==> src/rtl/toggle_sched_pkg.sv <==
// Shared types and constants for the toggle_sched scheduler.
// The optional build macro TOGGLE_SCHED_PRIO0_EN is consumed in toggle_sched.sv.
package toggle_sched_pkg;

    // Scheduler FSM: IDLE arbitrates, RUN emits the burst, END closes the grant.
    typedef enum logic [1:0] {
        ST_IDLE = 2'd0,
        ST_RUN  = 2'd1,
        ST_END  = 2'd2
    } state_t;

    // A requested burst length of zero is served as this many toggles.
    localparam int unsigned LEN_ZERO_AS = 1;

endpackage : toggle_sched_pkg

==> src/rtl/toggle_sched_if.sv <==
// Request/config and grant/toggle bundle between the requester logic and
// the toggle scheduler.
//
// Handshake: req_i is a level request per requester. A requester raises its
// bit and holds it until its grant ends (done_o pulse, or gnt_o falling).
// div_i/len_i are sampled on the edge that raises gnt_o and ignored after.
// Dropping the granted bit while the burst runs aborts that burst.
interface toggle_sched_if
    import toggle_sched_pkg::*;
#(
    parameter int NUM_REQ = 4,
    parameter int DIV_W   = 8,
    parameter int LEN_W   = 6
);

    logic [NUM_REQ-1:0] req_i;
    logic [DIV_W-1:0]   div_i;
    logic [LEN_W-1:0]   len_i;
    logic [NUM_REQ-1:0] gnt_o;
    logic               busy_o;
    logic               toggle_o;
    logic               done_o;
    state_t             state_o;   // FSM state, exposed for observation

    // Requester side.
    modport master (
        output req_i, div_i, len_i,
        input  gnt_o, busy_o, toggle_o, done_o, state_o
    );

    // Scheduler side.
    modport slave (
        input  req_i, div_i, len_i,
        output gnt_o, busy_o, toggle_o, done_o, state_o
    );

endinterface : toggle_sched_if

==> src/rtl/toggle_sched_rr_pick.sv <==
// rr_pick: combinational find-first-set starting at a pointer, with wrap.
// Returns the index of the first set request at or above ptr (wrapping past
// N-1 to 0) and a valid flag. Generic enough for any round-robin arbiter.
module rr_pick #(
    parameter int N     = 4,
    parameter int IDX_W = (N > 1) ? $clog2(N) : 1
) (
    input  logic [N-1:0]     req,
    input  logic [IDX_W-1:0] ptr,
    output logic [IDX_W-1:0] idx,
    output logic             vld
);

    logic [2*N-1:0] dbl;
    logic [N-1:0]   rot;
    logic [IDX_W:0] sum;

    // Rotate so that the pointer position lands on bit 0, then scan upward;
    // the first hit is mapped back to an absolute index modulo N.
    always_comb begin
        dbl = {req, req} >> ptr;
        rot = dbl[N-1:0];
        idx = '0;
        vld = 1'b0;
        sum = '0;
        for (int i = 0; i < N; i++) begin
            if (!vld && rot[i]) begin
                vld = 1'b1;
                sum = {1'b0, ptr} + (IDX_W+1)'(i);
                if (sum >= (IDX_W+1)'(N)) begin
                    sum = sum - (IDX_W+1)'(N);
                end
                idx = sum[IDX_W-1:0];
            end
        end
    end

endmodule : rr_pick

==> src/rtl/toggle_sched.sv <==
// toggle_sched: round-robin scheduler sharing one square-wave toggle output
// between NUM_REQ requesters. Each grant produces max(len,1) toggles with a
// half-period of div+1 cycles, then the output returns to 0 and the
// scheduler rearbitrates.
// Optional build macro: TOGGLE_SCHED_PRIO0_EN -- requester 0 always wins
// arbitration when requesting and does not move the round-robin pointer.
module toggle_sched
    import toggle_sched_pkg::*;
#(
    parameter int NUM_REQ = 4,
    parameter int DIV_W   = 8,
    parameter int LEN_W   = 6
) (
    input  logic         clk,
    input  logic         rst_n,
    toggle_sched_if.slave bus
);

    localparam int IDX_W = $clog2(NUM_REQ);

    // Registered state.
    state_t             state_q, state_d;
    logic [IDX_W-1:0]   ptr_q, ptr_d;
    logic [NUM_REQ-1:0] gnt_q, gnt_d;
    logic               busy_q, busy_d;
    logic               tog_q, tog_d;
    logic               done_q, done_d;
    logic [DIV_W-1:0]   div_q, div_d;
    logic [DIV_W-1:0]   cnt_q, cnt_d;
    logic [LEN_W-1:0]   len_q, len_d;
    logic [LEN_W-1:0]   tcnt_q, tcnt_d;

    // Arbitration.
    logic [NUM_REQ-1:0] pick_req;
    logic [IDX_W-1:0]   win_idx;
    logic               win_vld;
    logic               prio0_hit;
    logic [IDX_W-1:0]   grant_idx;
    logic               grant_vld;
    logic [IDX_W-1:0]   ptr_next;

    // Burst control.
    logic               abort;
    logic               flip;
    logic               last;

`ifdef TOGGLE_SCHED_PRIO0_EN
    // Requester 0 bypasses the rotation; the others share round-robin.
    assign prio0_hit = bus.req_i[0];
    assign pick_req  = bus.req_i & {{(NUM_REQ-1){1'b1}}, 1'b0};
`else
    assign prio0_hit = 1'b0;
    assign pick_req  = bus.req_i;
`endif

    rr_pick #(
        .N     (NUM_REQ),
        .IDX_W (IDX_W)
    ) u_pick (
        .req (pick_req),
        .ptr (ptr_q),
        .idx (win_idx),
        .vld (win_vld)
    );

    assign grant_idx = prio0_hit ? '0 : win_idx;
    assign grant_vld = prio0_hit | win_vld;
    assign ptr_next  = (grant_idx == IDX_W'(NUM_REQ - 1)) ? '0
                                                          : grant_idx + IDX_W'(1);

    // The burst is abandoned as soon as the granted requester lets go.
    assign abort = ((gnt_q & bus.req_i) == '0);
    // Divider terminal count: flip the output on this edge.
    assign flip  = (cnt_q == div_q);
    // Final toggle of the burst. len_q is never 0, so len_q-1 cannot wrap.
    assign last  = flip && (tcnt_q == (len_q - LEN_W'(1)));

    // State register.
    always_ff @(posedge clk or negedge rst_n) begin
        if (!rst_n) begin
            state_q <= ST_IDLE;
        end else begin
            state_q <= state_d;
        end
    end

    // Next-state logic.
    always_comb begin
        state_d = state_q;
        unique case (state_q)
            ST_IDLE: if (grant_vld) state_d = ST_RUN;
            ST_RUN: begin
                if (abort) begin
                    state_d = ST_IDLE;
                end else if (last) begin
                    state_d = ST_END;
                end
            end
            ST_END:  state_d = ST_IDLE;
            default: state_d = ST_IDLE;
        endcase
    end

    // Output and datapath next values for each state.
    always_comb begin
        gnt_d  = gnt_q;
        busy_d = busy_q;
        tog_d  = tog_q;
        done_d = 1'b0;
        ptr_d  = ptr_q;
        div_d  = div_q;
        cnt_d  = cnt_q;
        len_d  = len_q;
        tcnt_d = tcnt_q;
        unique case (state_q)
            ST_IDLE: begin
                tog_d = 1'b0;
                if (grant_vld) begin
                    gnt_d  = {{(NUM_REQ-1){1'b0}}, 1'b1} << grant_idx;
                    busy_d = 1'b1;
                    div_d  = bus.div_i;
                    len_d  = (bus.len_i == '0) ? LEN_W'(LEN_ZERO_AS) : bus.len_i;
                    cnt_d  = '0;
                    tcnt_d = '0;
                    if (!prio0_hit) begin
                        ptr_d = ptr_next;
                    end
                end
            end
            ST_RUN: begin
                if (abort) begin
                    gnt_d  = '0;
                    busy_d = 1'b0;
                    tog_d  = 1'b0;
                end else if (flip) begin
                    tog_d  = ~tog_q;
                    cnt_d  = '0;
                    tcnt_d = tcnt_q + LEN_W'(1);
                    if (last) begin
                        // Grant ends with the final flip; an odd burst leaves
                        // the output high for the END cycle only.
                        gnt_d  = '0;
                        busy_d = 1'b0;
                        done_d = 1'b1;
                    end
                end else begin
                    cnt_d = cnt_q + DIV_W'(1);
                end
            end
            ST_END: begin
                tog_d = 1'b0;
            end
            default: begin
                gnt_d  = '0;
                busy_d = 1'b0;
                tog_d  = 1'b0;
            end
        endcase
    end

    // Output, pointer and counter registers.
    always_ff @(posedge clk or negedge rst_n) begin
        if (!rst_n) begin
            gnt_q  <= '0;
            busy_q <= 1'b0;
            tog_q  <= 1'b0;
            done_q <= 1'b0;
            ptr_q  <= '0;
            div_q  <= '0;
            cnt_q  <= '0;
            len_q  <= '0;
            tcnt_q <= '0;
        end else begin
            gnt_q  <= gnt_d;
            busy_q <= busy_d;
            tog_q  <= tog_d;
            done_q <= done_d;
            ptr_q  <= ptr_d;
            div_q  <= div_d;
            cnt_q  <= cnt_d;
            len_q  <= len_d;
            tcnt_q <= tcnt_d;
        end
    end

    assign bus.gnt_o    = gnt_q;
    assign bus.busy_o   = busy_q;
    assign bus.toggle_o = tog_q;
    assign bus.done_o   = done_q;
    assign bus.state_o  = state_q;

endmodule : toggle_sched
==> src/flat_wrapper.sv <==
// flat-port wrapper written by rule: the top's interface ports become plain ports
module toggle_sched_flat import toggle_sched_pkg::*;
#(
    parameter int NUM_REQ = 4,
    parameter int DIV_W   = 8,
    parameter int LEN_W   = 6
)
  (clk, rst_n, bus_req_i, bus_div_i, bus_len_i, bus_gnt_o, bus_busy_o, bus_toggle_o, bus_done_o, bus_state_o);
  toggle_sched_if #(.NUM_REQ(NUM_REQ), .DIV_W(DIV_W), .LEN_W(LEN_W)) bus_i ();
  input  logic clk;
  input  logic rst_n;
  input wire logic [$bits(bus_i.req_i)-1:0] bus_req_i;
  input wire logic [$bits(bus_i.div_i)-1:0] bus_div_i;
  input wire logic [$bits(bus_i.len_i)-1:0] bus_len_i;
  output wire logic [$bits(bus_i.gnt_o)-1:0] bus_gnt_o;
  output wire logic [$bits(bus_i.busy_o)-1:0] bus_busy_o;
  output wire logic [$bits(bus_i.toggle_o)-1:0] bus_toggle_o;
  output wire logic [$bits(bus_i.done_o)-1:0] bus_done_o;
  output wire logic [$bits(bus_i.state_o)-1:0] bus_state_o;
  assign bus_i.req_i = bus_req_i;
  assign bus_i.div_i = bus_div_i;
  assign bus_i.len_i = bus_len_i;
  assign bus_gnt_o = bus_i.gnt_o;
  assign bus_busy_o = bus_i.busy_o;
  assign bus_toggle_o = bus_i.toggle_o;
  assign bus_done_o = bus_i.done_o;
  assign bus_state_o = bus_i.state_o;
  toggle_sched #(.NUM_REQ(NUM_REQ), .DIV_W(DIV_W), .LEN_W(LEN_W)) u_core (.clk(clk), .rst_n(rst_n), .bus(bus_i));
endmodule
==> config.mk <==
export PLATFORM = ihp-sg13g2
export DESIGN_NAME = toggle_sched_flat
export DESIGN_NICKNAME = d
export VERILOG_FILES = /design/src/rtl/toggle_sched_pkg.sv /design/src/rtl/toggle_sched_if.sv /design/src/rtl/toggle_sched_rr_pick.sv /design/src/rtl/toggle_sched.sv /design/src/flat_wrapper.sv
export SDC_FILE = /design/constraint.sdc
export NUM_CORES = 1
export LEC_CHECK = 0
export BUFFER_PORTS_ARGS = -buffer_cell sg13g2_buf_2
export CORE_AREA = 18 18 98 101
export DETAILED_ROUTE_END_ITERATION = 6
export DIE_AREA = 0 0 116 119
export HOLD_SLACK_MARGIN = 0.05
export PLACE_DENSITY = 0.85
export SLEW_MARGIN = 20
export SYNTH_ARGS = -nofsm -noshare
export SYNTH_HDL_FRONTEND = slang
export SYNTH_SLANG_ARGS = --single-unit
==> constraint.sdc <==
create_clock -name clk -period 2.8 [get_ports clk]
set_clock_uncertainty 0.2 [all_clocks]
set_input_delay 0.14 -clock clk [delete_from_list [all_inputs] [get_ports clk]]
set_output_delay 0.14 -clock clk [all_outputs]
set_load 0.01 [all_outputs]
# Word level (Yosys, flattened, before mapping)
# Cells that the tools add are included.
op_classes:
  add_sub_neg: 11
  multipliers: 0
  div: 0
  magnitude_cmp: 4
  n_eq_ne: 10
  shifts: 2
  n_mux: 43
  n_bitwise: 3
  reduce_logical: 16
ops:
  columns: ["op", "n"]
  rows:
  - ["$mux 2", 12]
  - ["$mux 6", 4]
  - ["$mux 8", 3]
  - ["$mux 4", 4]
  - ["$pmux 8 s2", 1]
  - ["$mux 1", 15]
  - ["$pmux 4 s3", 1]
  - ["$pmux 6 s2", 1]
  - ["$ge 3x3->1 const B", 3]
  - ["$add 8x1->8 const B", 1]
  - ["$eq 8x8->1", 1]
  - ["$reduce_and 4->1", 2]
  - ["$shr 8x2->4", 1]
  - ["$sub 2x1->2 const B", 4]
  - ["$add 2x2->3 const B", 2]
  - ["$add 6x1->6 const B", 1]
  - ["$eq 6x6->1", 1]
  - ["$logic_not 6->1", 1]
  - ["$ne 3x1->1 const B", 2]
  - ["$sub 6x1->6 const B", 1]
  - ["$and 4x4->4", 1]
  - ["$eq 2x2->1 const B", 2]
  - ["$logic_and 1x1->1", 4]
  - ["$logic_not 4->1", 1]
  - ["15 further kinds", 20]
totals:
  regBits: 39
  latch_bits: 0
  ram_bits: 0
  mem_bits_ro: 0
  output_inout_bits: 9
  word_cells: 99
  mem_count: 0

# Logic depth before layout (Yosys ltp)
# Gate-level depths: netlist of run 1.
logic_depth:
  word_depth: 14
  ltp_mapped: 7
  depth_no_buf: 5

# Cells and area by module
# From an unflattened synthesis of run 1, not the netlist that was laid out.
hier_totals:
  hier_cells: 234
  hier_area_um2: 3918.9
modules_own_cells:
  columns: ["mod", "n_inst", "cells_per_inst", "area_each_um2", "seq_area_each_um2"]
  rows:
  - ["toggle_sched", 1, 221, 3784.6, 1910.6]
  - ["rr_pick", 1, 13, 134.3, 0.0]

# Worst setup path before layout of run 1
# No wires, ideal clock.
synth_timing:
  kind: "register -> register"
  startpoint: "register u_core.state_q[0], in the netlist u_core.bus.state_o[0]"
  endpoint: "register u_core.tcnt_q[5]"
  setup_time_ns: 0.129
  arrival_ns: 0.969
  required_ns: 2.471
  path_slack_ns: 1.502
  stages_incl_launch_ff: 8
  path_buffers: 2
  synth_period_minus_slack_ns: 1.298
  path_cell_list: "dfrbpq_1 -> nand2b_1 -> buf_2 -> a21oi_1 -> nor2_1 -> buf_4 -> or4_1 -> o21ai_1"
synth_via:
  elab_chain_len: 3
  word_cells_on_any_way: 8
  classes_between: "eq/ne: 4; mux: 1; reduce/logical: 3"
synth_rtl:
  columns: ["item", "line_no", "source"]
  rows:
  - ["start: declaration", "toggle_sched.sv:22", "state_t state_q, state_d;"]
  - ["start signal: assignment", "toggle_sched.sv:83", "state_q <= state_d;"]
  - ["$eq 2x1->1 or $logic_not 2->1 (tied branches)", "toggle_sched.sv:115", "unique case (state_q)"]
  - ["$ne 2x2->1 (no line), or another cell as far along", null, null]
  - ["$reduce_and 4->1 (no line)", null, null]
  - ["end signal: assignment", "toggle_sched.sv:182", "tcnt_q <= tcnt_d;"]
  - ["end: declaration", "toggle_sched.sv:31", "logic [LEN_W-1:0] tcnt_q, tcnt_d;"]
# Several ways; a longest one is shown, not always the timed one.
# A chain may end at the register's enable or synchronous reset.

# Final worst setup path of run 1
layout_timing:
  startpoint: "register u_core.len_q[0]"
  endpoint: "register u_core.gnt_q[2], in the netlist u_core.bus.gnt_o[2]"
layout_via:
  elab_chain_len: 5
layout_rtl:
  columns: ["item", "line_no", "source"]
  rows:
  - ["start: declaration", "toggle_sched.sv:30", "logic [LEN_W-1:0] len_q, len_d;"]
  - ["start signal: assignment", "toggle_sched.sv:181", "len_q <= len_d;"]
  - ["$sub 6x1->6", "toggle_sched.sv:76", "assign last = flip && (tcnt_q == (len_q - LEN_W'(1)));"]
  - ["$eq 6x6->1", "toggle_sched.sv:76", null]
  - ["$logic_and 1x1->1", "toggle_sched.sv:76", null]
  - ["$ne 3x1->1 (no line)", null, null]
  - ["$reduce_and 4->1 (no line)", null, null]
  - ["end signal: assignment", "toggle_sched.sv:174", "gnt_q <= gnt_d;"]
  - ["end: declaration", "toggle_sched.sv:24", "logic [NUM_REQ-1:0] gnt_q, gnt_d;"]
# No other way between the ends.

==> results by group, run 1 <==
Logic synthesis
  – Post-synth top area share: 49.8%
  – Post-synthesis cell area: between 0.003 and 0.004 mm²
  – Largest family of logic cells by synthesized area: simple AND/OR/NAND/NOR gates
  – Top cells by area, synth: dfrbpq_1 (50%), o21ai_1 (6.4%), mux2_1 (5.7%)
  – Multiplexer share of the synthesized area: 5.67%
  – Synth warn: 1
  – Main synth FF type: dfrbpq_1
  – Compound-Gate Fraction of Synth Area: between 10% and 20%
  – Syn Nets: ~240
  – Xor/xnor share of the synthesized area: 6.43%
  – Register bit total from synthesis: 39
  – Synth area leader: dfrbpq_1
  – Synth Instances: ~220
  – Synth unique cells: 28
  – Simple-Gate Fraction of Synth Area: 22.8%
  – Syn avg cell area: approximately 17 µm²
  – Register area share after synthesis: 49.8%

Layout
  – Design area: around 0.0045 mm²
  – Filler cells: ~290
  – Util after Layout: 71.5%
  – Area Overhead vs Synth: 17.8%
  – Layout cell share with drive strength beyond 1: ~16%
  – Fin nets: 302
  – Diode count: 0

Hold path
  – Hold path start: bus_req_i[1]
  – Hold depth: 4
  – Worst Hold Class: input port to register
  – Hold EP: u_core.ptr_q[0]

Timing
  – # setup viols final: 0
  – Slew margin rel.: around 87%
  – Final Worst Setup Slack: about 1.3 ns
  – Slew Viols, Final: 0
  – RSZ-0062 raised after global routing: false
  – Post-route clock period utilization: 54.4%
  – Smallest hold slack: just over 0.09 ns
  – Max-fanout violation count: 0
  – Worst slew pin tran: about 0.33 ns
  – Max Freq: 657 MHz
  – Setup TNS: 0 ns
  – Hold Vio Cnt, Final: 0
  – Fin crit period: 1.52 ns

Die
  – Die Ht: 119 µm
  – Die area: approximately 0.014 mm²
  – Row cnt: 21
  – Initial Util: approximately three fifths
  – Num tapcells: 0
  – Die W: 116 µm
  – Core area: about 0.0063 mm²
  – # IOs: 29

Global route
  – Vias in the first global route: 1781
  – Antenna violations before repair: 0
  – Largest net degree at the start of global routing: 9
  – GRT Overall Usage: roughly 7.4%
  – Gr ovfl total: 0
  – First-pass GRT wire length: around 11000 µm

Setup path
  – Required time of the critical path: about 2.7 ns
  – Crit. End Element: register
  – Nature of the critical path startpoint: register
  – Critical R2R Capture: u_core.bus.gnt_o[2]
  – Critical R2R Launch: u_core.len_q[0]
  – Worst Reg-to-Reg Cells: 5
  – Critical path arrival: 1.42 ns
  – Reg-to-reg slack, setup: ~1.3 ns
  – Critical-path maximum fanout: 6
  – CP Class: register to register

Detailed routing
  – Routed len/inst: between 20 and 30 µm
  – Post-detailed-route via-to-cell ratio: between 6 and 7
  – WL final: between 7000 and 8000 µm
  – Final ANT Viol Nets: 0
  – DRT iter0 DRCs: 125
  – Via count: approximately 1900
  – DRC: 0
  – TritonRoute pass-1 iters: 4

CTS
  – H-tree depth: 3
  – Post-cts resize count: 0
  – Worst skew pair latency: about 0.22 ns
  – Clk sinks: 39
  – Clock buffer depth: 2
  – Clock transition at path regs: 0.04 ns
  – Clk root buf: buf_4
  – Num CTS Buffers: 9
  – CTS tree: done

Pwr
  – Net Switching: 541 µW
  – Pwr per Cell Area: between 400 and 500 mW/mm²
  – Net Sw Frac: 28.4%
  – Clk pwr share: between 10 and 15%
  – Max VDD drop: 2980 µV
  – Leakage: 140 nW
  – Combinational share of power: a little under 30%
  – Part of the power in registers: between 50% and 60%
  – Internal power: 1.36 mW

Outcome
  – Status: complete, no violations

Placed design
  – Area after DPL: roughly 0.0041 mm²
  – IO Port Bufs: 28
  – Dpl ws: ~1.3 ns
  – HPWL after detailed placement: approximately 5000 µm
  – Gpl congestion: around 0.49

Job
  – Max-Cap Viols: 0
through the flow:
stage                     instances  power (mW)
after detailed placement        255        1.64
final                           281        1.90
after floorplan                 221        1.49
after CTS                       281        1.89
after global placement          255        1.62
after global routing            281        2.00
layer usage:
layer | part of all wire, % | up-vias | GRT usage [%] | wire (µm)
Metal1 | - | 942 | - | -
Metal2 | 54 | 866 | 21.5 | 3920
Metal3 | 39 | 78 | 9.89 | 2850
Metal4 | 6.2 | 0 | 0 | 448
Metal5 | 0 | - | 0 | 0
critical path: stages (launching register included):
cell and delay, ns:
dfrbpq_1 0.24, nor3_1 0.19, xnor2_1 0.15, nand3_1 0.23, nor4_2 0.27, o21ai_1 0.11
area by class of cell:
class / instances / area (µm²) / area share [%]
clock inverter: 1 / 5.44 / 0.120
multi-input combinational: 165 / 1810 / 40.1
timing repair buffer: 56 / 602 / 13.3
clock buffer: 9 / 131 / 2.89
sequential: 39 / 1910 / 42.2
inverter: 11 / 59.9 / 1.32
kinds of logic (layout without fill, tap and decap cells):
logic type,Yosys count,after routing
and+or+nand+nor,88,88
AOI/OAI and AO/OA,48,48
DFF,39,39
xor gates and xnor gates,17,17
buffers and inverters,17,77
muxes,12,12
power groups by stage:
stage	Clock, mW	Sequential, mW	Combinational, mW
finish	0.240	1.10	0.560
global route	0.265	1.12	0.619
CTS	0.243	1.10	0.549
detailed placement	0	1.11	0.532
global placement	0	1.10	0.516
floorplan	0	1.08	0.402
synth_stat cells, types with 5 or more instances:
library cell,instances
nor3_1,9
mux2_1,12
a21oi_1,11
nand3_1,11
nor4_2,5
nor2_1,16
nand2_1,17
inv_1,11
dfrbpq_1,39
xor2_1,13
nand2b_1,5
or4_1,6
o21ai_1,27
cells in the final DEF (no fill, tap or decap), types with 12 or more instances in the layout:
cell type / count
dfrbpq_1: 39
buf_2: 28
o21ai_1: 27
nand2_1: 17
nor2_1: 16
dlygate4sd3_1: 16
xor2_1: 13
inv_1: 12
mux2_1: 12
buf_1: 12
repair_timing:
| action | in CTS | in global routing |
|---|---|---|
| setup buffers | 0 | 0 |
| setup endpoints to repair | 0 | 0 |
| hold buffers | 16 | 0 |
| endpoints found under the hold margin | 16 | 0 |
flip-flops by register name, summed over array words and instances, names as in the netlist, 2 cells and up:
signal,count
u_core.ptr_q,2
u_core.div_q,8
u_core.cnt_q,8
u_core.bus.gnt_o,4
u_core.tcnt_q,6
u_core.len_q,6
u_core.bus.state_o,2
worst max path at each step:
stage	from	slack (ns)	to	depth (start not counted)
CTS	u_core.cnt_q[0]	1.31	u_core.bus.gnt_o[3]	5
global route	u_core.bus.state_o[0]	1.17	u_core.tcnt_q[4]	6
detailed placement	u_core.cnt_q[0]	1.31	u_core.bus.gnt_o[3]	5
floorplan	u_core.bus.state_o[0]	1.50	u_core.tcnt_q[5]	7
global placement	u_core.cnt_q[0]	1.34	u_core.bus.gnt_o[0]	5
finish	u_core.len_q[0]	1.28	u_core.bus.gnt_o[2]	5
(Power assumes the default switching activity.)
==> run 2: changes to the inputs <==
CORE_AREA = 18 18 101 104   (was 18 18 98 101)
DIE_AREA = 0 0 119 122   (was 0 0 116 119)
PLACE_DENSITY = 0.8   (was 0.85)
clock period = 1.5 ns   (was 2.8 ns; I/O delays follow)
==> run 2 against run 1 <==
Maximum frequency rose by 7.0%. Global-route usage decreased by 0.066 points. Die area is 5.2% higher. Critical endpoint is now u_core.tcnt_q[2]. Largest cell class unchanged.
==> results by group, run 2 (synthesis gave the netlist of run 1 again) <==
Pwr
  – Pwr per Cell Area: 764 mW/mm²
  – Pwr Total: 3.60 mW
  – Max VDD drop: between 6000 and 7000 µV
  – Leakage: ~170 nW

Layout
  – Fin nets: approximately 320
  – Multi-input logic area: between 0.0015 and 0.002 mm²
  – Commonest non-fill, non-tap cells in the layout: dfrbpq_1 (39), buf_2 (34), o21ai_1 (27), dlygate4sd3_1 (21), buf_1 (20)
  – Commonest non-fill, non-tap cell in the layout: dfrbpq_1
  – Layout cell share with drive strength beyond 1: 17.0%
  – Top Registers: u_core.cnt_q x8, u_core.div_q x8
  – Filler cells: 322
  – Area Overhead vs Synth: 23.0%
  – Register area: 0.00191 mm²
  – Diode count: 0

Die
  – Core area: approximately 0.0069 mm²
  – Die area: about 0.015 mm²
  – Row cnt: 22
  – # IOs: 29
  – Num tapcells: 0
  – Die Ht: 122 µm
  – Initial Util: 55.9%
  – Die W: about 120 µm

Timing
  – Fin crit period: roughly 1.4 ns
  – Hold Vio Cnt, Final: 0
  – Setup TNS: 0 ns
  – Worst slew pin tran: 0.355 ns
  – Slew margin rel.: between 80% and 90%
  – Max Freq: 703 MHz
  – RSZ-0062 raised after global routing: true
  – Max-fanout violation count: 0
  – Post-route clock period utilization: around 95%
  – # setup viols final: 0
  – Slew Viols, Final: 0

Placed design
  – IO Port Bufs: 28
  – HPWL after detailed placement: approximately 5300 µm
  – Gpl congestion: around 0.47

CTS
  – Clk root buf: buf_4
  – Clock buffer depth: 2
  – H-tree depth: 3
  – Clk sinks: 39
  – Clock transition at path regs: approximately 0.040 ns
  – Num CTS Buffers: 9
  – CTS tree: done
  – Worst skew pair latency: between 0.2 and 0.25 ns

Setup path
  – Required time of the critical path: about 1.4 ns
  – CP endpoint: u_core.tcnt_q[2]
  – Crit. End Element: register
  – CP Class: register to register
  – Critical R2R Launch: u_core.cnt_q[0]
  – Critical path arrival: between 1 and 1.5 ns
  – Worst Reg-to-Reg Cells: 5
  – Reg-to-reg slack, setup: about 0.077 ns
  – Crit. Startpoint: u_core.cnt_q[0]
  – Critical-path maximum fanout: 7
  – Critical R2R Capture: u_core.tcnt_q[2]
  – Nature of the critical path startpoint: register

Global route
  – Gr ovfl total: 0
  – Vias in the first global route: 1934
  – Antenna violations before repair: 0
  – Largest net degree at the start of global routing: 9
  – GRT Overall Usage: 7.35%
  – First-pass GRT wire length: 11700 µm

Detailed routing
  – TritonRoute pass-1 iters: 4
  – Via count: around 1900
  – WL final: 7070 µm
  – Post-detailed-route via-to-cell ratio: 6.33
  – Metal4 WL: roughly 220 µm
  – Metal3 wire len: 2930 µm
  – Routed len/inst: 23.6 µm
  – DRT iter0 DRCs: 204
  – Metal2 wire length: around 3900 µm
  – Final ANT Viol Nets: 0
  – DRC: 0

Outcome
  – Status: complete, no violations

Hold path
  – Hold path start: bus_req_i[0]
  – Worst Hold Class: input port to register

Job
  – Max-Cap Viols: 0
-- run 2: worst min path at each step --
stage,end,slack (ns),cells past startpoint
after floorplan,u_core.bus.busy_o,-0.03,0
after global placement,u_core.len_q[1],0.06,3
after detailed placement,u_core.div_q[0],0.06,2
after CTS,u_core.bus.gnt_o[1],0.09,5
after global routing,u_core.ptr_q[0],0.15,4
final,u_core.bus.gnt_o[3],0.10,5
-- run 2: critical path, cell delays in order (launching register included) --
cell and delay, ns:
dfrbpq_1 0.22, xor2_1 0.12, nor4_2 0.20, nand2_1 0.23, or4_1 0.24, o21ai_1 0.06
-- run 2: cell type report --
| type | count | area share [%] |
|---|---|---|
| multi-input cells | 165 | 38.5 |
| flip-flops and latches | 39 | 40.5 |
| clock inverters | 1 | 0.115 |
| repair buffers | 75 | 16.9 |
| inverters | 11 | 1.27 |
| clock buffers | 9 | 2.77 |
-- run 2: metrics by stage --
| stage | setup WS [ns] | utilization [%] | hold WS [ns] | cell area, µm² | instances |
|---|---|---|---|---|---|
| 2_1_floorplan | 0.202 | - | -0.0294 | 3840 | 221 |
| 3_3_place_gp | 0.0827 | 61.3 | 0.0554 | 4210 | 265 |
| 3_5_place_dp | 0.0362 | 61.3 | 0.0642 | 4210 | 265 |
| 4_1_cts | 0.00877 | 68.2 | 0.0942 | 4680 | 296 |
| 5_1_grt | -0.0232 | 68.8 | 0.146 | 4720 | 300 |
| 6_report | 0.0767 | 68.8 | 0.105 | 4720 | 300 |
-- run 2: report_power, final --
group | internal (mW) | switching (mW)
logic | 0.529 | 0.577
clock network | 0.222 | 0.226
registers | 1.85 | 0.199
-- run 2: timing repair --
action                     4_1_cts  5_1_grt
hold buffers                    21        0
hold endpoints to repair        25        0
setup buffers                    0        4
setup endpoints to repair        0       12
resized for setup                0        2
-- run 2: per-layer routing --
metal | up-vias | track usage [%] | part of all wire (%)
Metal1 | 980 | - | -
Metal2 | 872 | 20.7 | 55
Metal3 | 46 | 10.1 | 41
Metal4 | 0 | 0.136 | 3.1
Metal5 | - | 0 | 0
==> run 3: changes to the inputs <==
CORE_AREA = 18 18 102 105   (was 18 18 101 104)
DIE_AREA = 0 0 120 123   (was 0 0 119 122)
PLACE_DENSITY = 0.79   (was 0.8)
SLEW_MARGIN = unset   (was 20)
SYNTH_HIERARCHICAL = 1   (was unset)
==> run 3 against run 2 <==
Worst setup slack better by 0.013 ns. Sequential cell count unchanged. Synthesized area up 2.1%. Register-to-register slack about the same. Routed wire length up 8.4%. Die area up 1.7%. Hold slack worse by 0.026 ns. First-iteration DRC count down 28%. Largest power group unchanged. Clock power about the same. Maximum frequency up 0.92%. Synthesized cell count up 5.9%. Critical path type unchanged.
==> results by group, run 3 <==
Detailed routing
  – Final ANT Viol Nets: 0
  – Post-detailed-route via-to-cell ratio: about 6.3
  – WL final: between 7000 and 8000 µm
  – Via count: slightly above 2000
  – DRT iter0 DRCs: between 100 and 150
  – DRC: 0
  – Routed len/inst: roughly 24 µm
  – TritonRoute pass-1 iters: 4

Global route
  – First-pass GRT wire length: approximately 13000 µm
  – GRT Overall Usage: between 7 and 8%
  – Antenna violations before repair: 0
  – Vias in the first global route: ~2100
  – Largest net degree at the start of global routing: 9
  – Gr ovfl total: 0

Die
  – Initial Util: 56.4%
  – Die area: 0.0148 mm²
  – # IOs: 29
  – Die Ht: ~120 µm
  – Die W: 120 µm
  – Core area: 0.00695 mm²
  – Row cnt: 22
  – Num tapcells: 0

Placed design
  – HPWL after detailed placement: 5670 µm
  – Placed cells: 290
  – Area after DPL: between 0.004 and 0.005 mm²
  – Gpl congestion: 0.471
  – IO Port Bufs: 28

Pwr
  – Internal power: 2.61 mW
  – Clk pwr share: between 10 and 15%
  – Part of the power in registers: between 50% and 60%
  – Pwr per Cell Area: approximately 750 mW/mm²
  – Combinational share of power: ~32%
  – Net Switching: 1.03 mW
  – Net Sw Frac: around 28%
  – Max VDD drop: slightly above 10000 µV
  – Leakage: about 160 nW

Job
  – Max-Cap Viols: 0

Logic synthesis
  – Syn avg cell area: approximately 17 µm²
  – Register bit total from synthesis: 39
  – Commonest cells in the netlist: dfrbpq_1 (39), nand2_1 (23), a21oi_1 (22)
  – Most common cell in the netlist: dfrbpq_1
  – Syn Nets: ~250
  – Main synth FF type: dfrbpq_1
  – Top cells by area, synth: dfrbpq_1 (49%), mux2_1 (6.9%), a21oi_1 (5.1%)
  – Synth area leader: dfrbpq_1
  – Synth warn: 5
  – Post-synth top area share: between 40% and 50%
  – Register area share after synthesis: 48.8%
  – Post-synthesis cell area: between 0.003 and 0.004 mm²
  – Synth unique cells: 30
  – Synth Instances: 234

Layout
  – Diode count: 0
  – Commonest non-fill, non-tap cell in the layout: dfrbpq_1
  – Util after Layout: between 60% and 70%
  – Register area: around 0.0019 mm²
  – Fin cells: around 320
  – Commonest non-fill, non-tap cells in the layout: dfrbpq_1 (38), buf_2 (33), buf_1 (32), nand2_1 (23), a21oi_1 (22)
  – Filler cells: 343
  – Multi-input logic area: approximately 0.0019 mm²
  – Design area: ~0.0048 mm²
  – Layout cell share with drive strength beyond 1: about 15%
  – Fin nets: roughly 340
  – Top Registers: u_core/cnt_q x8, u_core/div_q x8
  – Area Overhead vs Synth: 23.1%

Timing
  – Smallest hold slack: between 0.07 and 0.08 ns
  – Slew margin rel.: 90.3%
  – Fin crit period: 1.41 ns
  – Max Freq: 709 MHz
  – Max-fanout violation count: 0
  – Post-route clock period utilization: a little over nine tenths
  – Slew Viols, Final: 0
  – Worst slew pin tran: 0.243 ns
  – # setup viols final: 0
  – RSZ-0062 raised after global routing: false
  – Hold Vio Cnt, Final: 0
  – Setup TNS: 0 ns

Setup path
  – Critical path's largest stage delay: between 0.2 and 0.25 ns
  – Required time of the critical path: ~1.4 ns
  – Nature of the critical path startpoint: register
  – Cell mode on critical path: a21oi_1
  – Critical-path maximum fanout: 6
  – Worst-path cell chain: nand3b_1 > o21ai_1 > a221oi_1 > buf_2 > nand2b_1 > nor2_2 > a21oi_1 > a21o_1 > a21oi_1
  – Slowest CP cell: dfrbpq_1
  – Critical path arrival: about 1.3 ns
  – CP Class: register to register
  – Crit. End Element: register

CTS
  – Clk root buf: buf_4
  – H-tree depth: 3
  – Num CTS Buffers: 9
  – Clock transition at path regs: around 0.040 ns
  – CTS tree: done
  – Clock buffer depth: 2
  – Worst skew pair latency: 0.23 ns
  – Clk sinks: 39

Hold path
  – Worst Hold Class: input port to register

Outcome
  – Status: complete, no violations
## run 3: cell count changes after synthesis, sizes merged, moves of 3 or more
cell    previous run  this run
mux2              12        15
xnor2              4        12
or3                4         1
or4                6         3
nand3             11         6
a21oi             11        22
o21ai             27        19
xor2              13         4
nand2             17        23
a22oi              2         6
nand2b             5         9
nor4               9         6
nand4              0         4
nor2b              2         5
## run 3: worst max-delay path, delay by kind of cell, from the launching register on
kind	cells	cell delay, ns
DFF	1	0.24
AOI/OAI and AO/OA	5	0.40
buffers and inverters	1	0.12
and+or+nand+nor	3	0.33
## run 3: metrics by stage
step                setup WS [ns]  power, mW
finish                     0.0897       3.64
global route              0.00890       3.85
CTS                        0.0104       3.62
detailed placement         0.0516       3.14
global placement           0.0704       3.10
floorplan                   0.139       2.76
## run 3: cell families after synthesis
family | after synthesis | synth area share [%]
buf+inv | 14 | 2.18
flops | 39 | 48.8
compound gates | 56 | 14.3
xor+xnor | 16 | 5.93
mux | 15 | 6.94
simple gates | 94 | 21.9
## run 3: area by class of cell
type	instances	area share, %
multi-input combinational	181	40.0
sequential	39	39.7
timing repair buffer	81	16.4
clock buffer	9	2.71
inverter	10	1.13
clock inverter	1	0.113
## run 3: what timing repair did
action                     CTS  global route
hold buffers                16             0
setup buffers                0             5
setup endpoints to repair    0            15
hold endpoints to repair    22             0
gates resized for setup      0             3
## run 3: power groups by stage
stage	combinational (mW)	sequential [mW]	clock, mW
2_1_floorplan	0.764	1.99	0
3_3_place_gp	1.09	2.02	0
3_5_place_dp	1.11	2.02	0
4_1_cts	1.15	2.01	0.470
5_1_grt	1.31	2.04	0.509
6_report	1.18	2.01	0.450
## run 3: final timing paths
kind                            startpoint                     to  slack (ns)  depth (start not counted)
min in group asynchronous            rst_n  u_core/bus.state_o[1]        0.26                          2
max reg2reg                u_core/ptr_q[0]    u_core/bus.gnt_o[1]        0.09                          9
min                           bus_req_i[0]        u_core/ptr_q[0]        0.08                          4
min reg2reg                u_core/len_q[4]        u_core/len_q[4]        0.12                          2
max in group asynchronous            rst_n        u_core/cnt_q[7]        0.45                          4
max                        u_core/ptr_q[0]    u_core/bus.gnt_o[1]        0.09                          9
## run 3: layer usage
layer | up-vias | routed length [µm] | global-route usage, %
Metal1 | 1050 | - | -
Metal2 | 897 | 3980 | 19.0
Metal3 | 75 | 3190 | 11.7
Metal4 | 2 | 485 | 0.434
Metal5 | - | 12 | 0
